## config.mk

```make
export PLATFORM = asap7
export DESIGN_NAME = sequential_divider
export DESIGN_NICKNAME = d
export VERILOG_FILES = /design/src/rtl/sequential_divider_pkg.sv /design/src/rtl/sequential_divider_div_step.sv /design/src/rtl/sequential_divider.sv
export SDC_FILE = /design/constraint.sdc
export NUM_CORES = 1
export LEC_CHECK = 0
export BUFFER_PORTS_ARGS = -buffer_cell BUFx4_ASAP7_75t_R
export CORE_UTILIZATION = 40
export CORNER = TC
export DETAILED_ROUTE_END_ITERATION = 6
export PLACE_DENSITY_LB_ADDON = 0.08
export SLEW_MARGIN = 15
export SYNTH_ARGS = -nofsm -noshare
export SYNTH_HDL_FRONTEND = slang
export SYNTH_SLANG_ARGS = --single-unit
```

## constraint.sdc

```tcl
# times in ps, capacitances in fF
create_clock -name clk -period 774 [get_ports clk]
set_clock_uncertainty 15 [all_clocks]
set_input_delay 38.7 -clock clk [delete_from_list [all_inputs] [get_ports clk]]
set_output_delay 38.7 -clock clk [all_outputs]
set_load 1 [all_outputs]
```

## src/rtl/sequential_divider_pkg.sv

```systemverilog
// Shared constants for the iterative signed divider behind the ALU div select.
// DIV_LATENCY is the cycle count the control unit's DIV32 step relies on.
package sequential_divider_pkg;

  localparam int DIV_BITS    = 32;
  localparam int DIV_LATENCY = DIV_BITS;

  localparam logic [1:0] DIV_IDLE = 2'd0;
  localparam logic [1:0] DIV_RUN  = 2'd1;
  localparam logic [1:0] DIV_DONE = 2'd2;

endpackage

```

## src/rtl/sequential_divider_div_step.sv

```systemverilog
// One restoring division iteration on unsigned magnitudes.
// Shifts {pr, dq} left by one, then subtracts the divisor from the partial
// remainder when it fits and shifts the resulting quotient bit into dq.
module sequential_divider_div_step #(
  parameter int BITS = 32
) (
  input  logic [BITS-1:0] prIn,
  input  logic [BITS-1:0] dqIn,
  input  logic [BITS-1:0] divisor,
  output logic [BITS-1:0] prOut,
  output logic [BITS-1:0] dqOut
);

  logic [BITS:0]   shifted;
  logic [BITS-1:0] diff;
  logic            fits;

  // Trial subtraction is judged on the full BITS+1 shifted value; the low
  // BITS of the difference are exact whenever the divisor fits.
  always_comb begin
    shifted = {prIn, dqIn[BITS-1]};
    fits    = (shifted >= {1'b0, divisor});
    diff    = shifted[BITS-1:0] - divisor;
    if (fits) begin
      prOut = diff;
      dqOut = {dqIn[BITS-2:0], 1'b1};
    end else begin
      prOut = shifted[BITS-1:0];
      dqOut = {dqIn[BITS-2:0], 1'b0};
    end
  end

endmodule

```

## src/rtl/sequential_divider.sv

```systemverilog
// Iterative signed divider: one quotient bit per clock, fixed latency of BITS
// cycles from the start edge to the done cycle. quotient feeds LO, remainder
// feeds HI. Optional macro SEQUENTIAL_DIVIDER_DIV0_FLAG_EN adds a registered
// div_zero output valid in the done cycle.
module sequential_divider
  import sequential_divider_pkg::*;
#(
  parameter int BITS = DIV_BITS
) (
  input  logic            clk,
  input  logic            clr,
  input  logic            start,
  input  logic [BITS-1:0] a,
  input  logic [BITS-1:0] b,
  output logic [BITS-1:0] quotient,
  output logic [BITS-1:0] remainder,
  output logic            busy,
  output logic            done
`ifdef SEQUENTIAL_DIVIDER_DIV0_FLAG_EN
  ,
  output logic            div_zero
`endif
);

  localparam int              CW         = $clog2(BITS) + 1;
  localparam logic [CW-1:0]   LAST_COUNT = CW'(BITS - 1);
  localparam logic [CW-1:0]   COUNT_ONE  = CW'(1);

  logic [1:0]      state_q, state_d;
  logic [CW-1:0]   count_q, count_d;
  logic [BITS-1:0] partRem_q, partRem_d;
  logic [BITS-1:0] dqShift_q, dqShift_d;
  logic [BITS-1:0] divisorMag_q, divisorMag_d;
  logic [BITS-1:0] quotient_q, quotient_d;
  logic [BITS-1:0] remainder_q, remainder_d;
  logic            signQuot_q, signQuot_d;
  logic            signRem_q, signRem_d;
`ifdef SEQUENTIAL_DIVIDER_DIV0_FLAG_EN
  logic            divZero_q, divZero_d;
`endif

  logic [BITS-1:0] aMag, bMag;
  logic [BITS-1:0] stepPrIn, stepDqIn, stepDivisor;
  logic [BITS-1:0] stepPr, stepDq;
  logic [BITS-1:0] quotFixed, remFixed;
  logic            divByZero;

  // Operand magnitudes and the shared step input mux: a start edge feeds the
  // fresh operands, otherwise the step continues from the held registers.
  always_comb begin
    aMag        = a[BITS-1] ? ('0 - a) : a;
    bMag        = b[BITS-1] ? ('0 - b) : b;
    stepPrIn    = start ? '0   : partRem_q;
    stepDqIn    = start ? aMag : dqShift_q;
    stepDivisor = start ? bMag : divisorMag_q;
  end

  sequential_divider_div_step #(
    .BITS (BITS)
  ) u_step (
    .prIn    (stepPrIn),
    .dqIn    (stepDqIn),
    .divisor (stepDivisor),
    .prOut   (stepPr),
    .dqOut   (stepDq)
  );

  // Sign fix-up of the final iteration; a zero divisor leaves the raw
  // all-ones quotient untouched, while the remainder fix-up restores a.
  always_comb begin
    divByZero = (divisorMag_q == '0);
    quotFixed = (signQuot_q && !divByZero) ? ('0 - stepDq) : stepDq;
    remFixed  = signRem_q ? ('0 - stepPr) : stepPr;
  end

  // Next-state logic: start always (re)loads, RUN iterates until the last
  // count, where results are committed and the FSM enters DONE.
  always_comb begin
    state_d      = state_q;
    count_d      = count_q;
    partRem_d    = partRem_q;
    dqShift_d    = dqShift_q;
    divisorMag_d = divisorMag_q;
    quotient_d   = quotient_q;
    remainder_d  = remainder_q;
    signQuot_d   = signQuot_q;
    signRem_d    = signRem_q;
`ifdef SEQUENTIAL_DIVIDER_DIV0_FLAG_EN
    divZero_d    = divZero_q;
`endif
    if (start) begin
      state_d      = DIV_RUN;
      count_d      = COUNT_ONE;
      partRem_d    = stepPr;
      dqShift_d    = stepDq;
      divisorMag_d = bMag;
      signQuot_d   = a[BITS-1] ^ b[BITS-1];
      signRem_d    = a[BITS-1];
    end else begin
      case (state_q)
        DIV_RUN: begin
          partRem_d = stepPr;
          dqShift_d = stepDq;
          count_d   = count_q + COUNT_ONE;
          if (count_q == LAST_COUNT) begin
            state_d     = DIV_DONE;
            quotient_d  = quotFixed;
            remainder_d = remFixed;
`ifdef SEQUENTIAL_DIVIDER_DIV0_FLAG_EN
            divZero_d   = divByZero;
`endif
          end
        end
        DIV_DONE: state_d = DIV_IDLE;
        DIV_IDLE: state_d = DIV_IDLE;
        default:  state_d = DIV_IDLE;
      endcase
    end
  end

  // State and datapath registers with synchronous clear taking priority.
  always_ff @(posedge clk) begin
    if (clr) begin
      state_q      <= DIV_IDLE;
      count_q      <= '0;
      partRem_q    <= '0;
      dqShift_q    <= '0;
      divisorMag_q <= '0;
      quotient_q   <= '0;
      remainder_q  <= '0;
      signQuot_q   <= 1'b0;
      signRem_q    <= 1'b0;
`ifdef SEQUENTIAL_DIVIDER_DIV0_FLAG_EN
      divZero_q    <= 1'b0;
`endif
    end else begin
      state_q      <= state_d;
      count_q      <= count_d;
      partRem_q    <= partRem_d;
      dqShift_q    <= dqShift_d;
      divisorMag_q <= divisorMag_d;
      quotient_q   <= quotient_d;
      remainder_q  <= remainder_d;
      signQuot_q   <= signQuot_d;
      signRem_q    <= signRem_d;
`ifdef SEQUENTIAL_DIVIDER_DIV0_FLAG_EN
      divZero_q    <= divZero_d;
`endif
    end
  end

  assign quotient  = quotient_q;
  assign remainder = remainder_q;
  assign busy      = (state_q == DIV_RUN);
  assign done      = (state_q == DIV_DONE);
`ifdef SEQUENTIAL_DIVIDER_DIV0_FLAG_EN
  assign div_zero  = divZero_q;
`endif

endmodule

```

==> results <==
- After clock tree synthesis, the clock-pin slew on the worst setup and hold paths is 16 ps.
- After synthesis, the share of flip-flops with an asynchronous set or reset is 0.
- Detailed placement finished with a half-perimeter wire length of 4.72 mm.
- The width of the die is 25.8 um.
- The kind of critical path is in2reg.
- The worst slew slack as a fraction of its limit is 0.186.
- The core outline area is 558 um2.
- The final-report max-slew violation count was 0.
- The proportion of layout cells with a drive suffix above 1 is 0.428.
- In this run the power spent charging and discharging nets is 384 uW.
- The clock period minus final worst setup slack is 726 ps.
- In this run the cell area of the synthesized design comes to 227 um2.
- Setup repair after global routing left no endpoint under its margin.
- Of all nets on the critical path, the largest fanout is 46.
- The starting utilization of the core area is 0.406.
- Data on the critical path is required at its endpoint by 827 ps.
- Synthesis handed over a netlist of 1,893 instances.
- The die is 25.8 um tall.
- The antenna diode count is 0.
- The worst-case IR drop observed on VDD is 1800 uV.
- In the post-route analysis, the smallest setup slack over all paths is 47.8 ps.
- The synthesis-stage register bit count is 170.
- The largest total area in the synthesized netlist belongs to DFFHQNx1.
- The sequential share of power is 0.288.
- The count of instances resized after the clock tree is built is 0.
- The number of buffer cells added on primary ports is 132.
- The static leakage power is 0.224 uW.
- During I/O placement, the number of pins put on the boundary was 133.
- The wire length after detailed routing is 6.15 mm.
- The number of vias per cell is 8.14.
- The fraction of power consumed by the clock network is 0.300.
- The placed instance area is 240 um2.
- The worst setup slack before clock tree synthesis is -3.60 ps.
- In the final design database the tool counted 2,056 nets.
- The total clock buffers created by CTS is 17.
- The clock root buffer is BUFx8.
- The launching element type of the critical path is an input port.
- The count of H-tree levels built during CTS is 4.
- Based on the critical path, the design can be clocked at up to 1380 MHz.
- The first global-routing pass estimated 9.13 mm of wire.
- The count of unique library cells instantiated by Yosys is 52.
- The number of nets with antenna violations after detailed routing is 0.
- The tree built by TritonCTS fans out to 170 sinks.
- Of the total power, the share spent switching nets is 0.364.
- The share of total power dissipated in combinational logic is 0.412.
- At the end of routability-driven placement, the weighted congestion stood at 0.584.
- Entering global routing, the biggest net connects 134 pins.
- For this run, the number of Yosys warnings is 1.
- Setup violations remaining at the end of the flow were counted as 0.
- The mean area per synthesized cell is 0.120 um2.
- The type of the tightest min-delay check is in2reg.
- The floorplan step defined a die boundary enclosing 665 um2.
- When the netlist entered floorplanning its net count stood at 1,960.
- After routing the design area is 251 um2.
- After the first detailed-routing iteration, the DRC count stood at 387.
- The element type at the critical path end is a flop.
- Data arrives at the worst endpoint at 779 ps.
- The average wire length per cell after detail routing is 2.83 um.
- The number of global-route vias before repair came to 15.4k.
- TritonCTS built the clock tree.
- Across the run, the number of max-cap violations was 0.
- The first detailed-routing pass took 4 iterations.
- The power density of the placed cells is 4210 nW/um2.
- For this run, the total global-route usage over all layers was measured as 0.110.
- The maximum root-to-sink buffer count is 2.
- The sum of negative setup slack is 0 ps.
- Detailed routing inserted a total of 17.7k vias.
- The run finished with clean final reports.
- For the worst-skew pair, the clock arrives at the later sink with an insertion delay of 83 ps.
- In this run the core area contains 87 standard-cell rows.
- The final number of hold-violating endpoints was 0.
- The primary flip-flop cell chosen by synthesis mapping is DFFHQNx1.
- The actual transition at the worst max-transition pin is 261 ps.
- After synthesis, the cell types taking the most area are DFFHQNx1 22%, XNOR2x2 7.5%, OA211x2 6.1%.
- The internal power component is 670 uW.
- The area overhead of the layout relative to synthesis is 10.6%.
- For this run the aggregate overflow at the end of global routing stands at 0.
- The sequential share of the synthesized area is 0.219.
- In the finished design, the share of the clock period the worst path needs comes to 0.938.
- The total DRC errors in the routed layout is 0.
- The area fraction of the dominant cell type after synthesis is 0.219.
-- path summary, 6_finish.rpt --
path	from	slack [ps]	cells after the start	to
worst max-delay path	b[2]	48	18	remainder[27]$_SDFFE_PP0P_
worst min-delay path	b[18]	5	4	divisorMag_q[18]$_SDFF_PP0_
worst max register to register	partRem_q[6]$_SDFFE_PP0P_	89	15	remainder[27]$_SDFFE_PP0P_
worst min register to register	remainder[17]$_SDFFE_PP0P_	48	2	remainder[17]$_SDFFE_PP0P_
-- timing repair --
item,in CTS,in global routing
hold buffers,27,0
setup buffers,0,0
endpoints found under the hold margin,15,0
-- Yosys cell counts (4+ instances only) --
library cell	number
BUFx2	113
OR4x1	35
AO221x1	7
OR3x1	72
BUFx6f	10
AO22x1	4
BUFx3	6
AND4x1	31
OA211x2	119
OR2x2	42
NOR2x1	148
AND3x1	76
OAI21x1	28
AO31x2	24
AOI21x1	51
MAJx2	14
NOR3x1	21
OA31x2	16
NAND2x1	129
AND4x2	5
AOI22x1	4
AO21x1	149
OA21x2	102
XOR2x2	36
AND2x2	120
NAND3x1	17
DFFHQNx1	170
AND5x1	10
AOI211x1	19
AO32x1	9
XNOR2x2	106
INVx1	153
AO211x2	4
OR5x1	12
-- stage by stage --
stage                     std cells  hold slack [ps]   util  power, uW
final                          2176             5.15  0.449       1050
after floorplan                1893             41.9      -        670
after global placement         2117             49.1  0.429        740
after CTS                      2176             1.41  0.449       1060
after global routing           2176            0.508  0.449       1080
after detailed placement       2117             49.0  0.429        741
-- critical path, cell delays in order --
cell and delay (ps):
BUFx2 15, BUFx4 27, OR5x2 58, OR4x1 77, BUFx3 48, OAI21x1 22
AND3x1 40, AND4x1 44, AND2x2 29, NAND2x1 28, OAI21x1 23, BUFx10 41
AO21x1 42, AND4x1 47, AND4x1 41, AND3x1 62, AOI211x1 35, AO221x2 42
-- cells by family after synthesis --
group                      synth area share
and+or+nand+nor                       0.306
AOI/OAI and AO/OA                     0.291
buffers and inverters                0.0758
DFF                                   0.219
xor gates and xnor gates              0.101
adders and majority gates           0.00811
-- placed cells by master, fill, tap and decap left out, types with 19 or more instances in the layout --
master    instances
OR4x1            35
BUFx3            38
AOI21x1          51
XNOR2x2         106
INVx1           151
AOI211x1         19
AND4x1           31
DFFHQNx1        170
XOR2x2           36
OA21x2          102
OR2x2            42
AND3x1           76
OA211x2         119
NAND2x1         129
AO31x2           24
BUFx4           132
AO21x1          148
NOR2x1          148
OAI21x1          28
BUFx2            27
OR3x1            72
AND2x2          120
NOR3x1           21
-- registers in the layout, indices dropped and copies added, names as in the netlist --
register      cells
divisorMag_q     32
dqShift_q        32
partRem_q        32
quotient         32
remainder        32
count_q           6
state_q           2
signQuot_q        1
signRem_q         1
-- power groups by stage --
stage / Combinational, uW / Clock, uW / Sequential [uW]
finish: 434 / 317 / 303
global route: 452 / 329 / 304
CTS: 433 / 321 / 303
detailed placement: 430 / 0 / 310
global placement: 430 / 0 / 311
floorplan: 365 / 0 / 306
-- final cells by class --
class	count	area (um2)
Tap cell	174	5.07
Multi-Input combinational cell	1440	160
Clock inverter	13	2.93
Timing Repair Buffer	207	20.5
Clock buffer	19	5.95
Sequential cell	170	49.6
Inverter	153	6.75
Fill cell	2931	308
-- layer usage --
layer / vias to the layer above / wire length (um) / track usage
M1: 6833 / - / -
M2: 9985 / 2920 / 0.298
M3: 826 / 2690 / 0.193
M4: 71 / 442 / 0.0275
M5: 0 / 92 / 0.0178
M6: 0 / 0 / 0
M7: - / 0 / 0
Power figures use the tool's default switching activity.
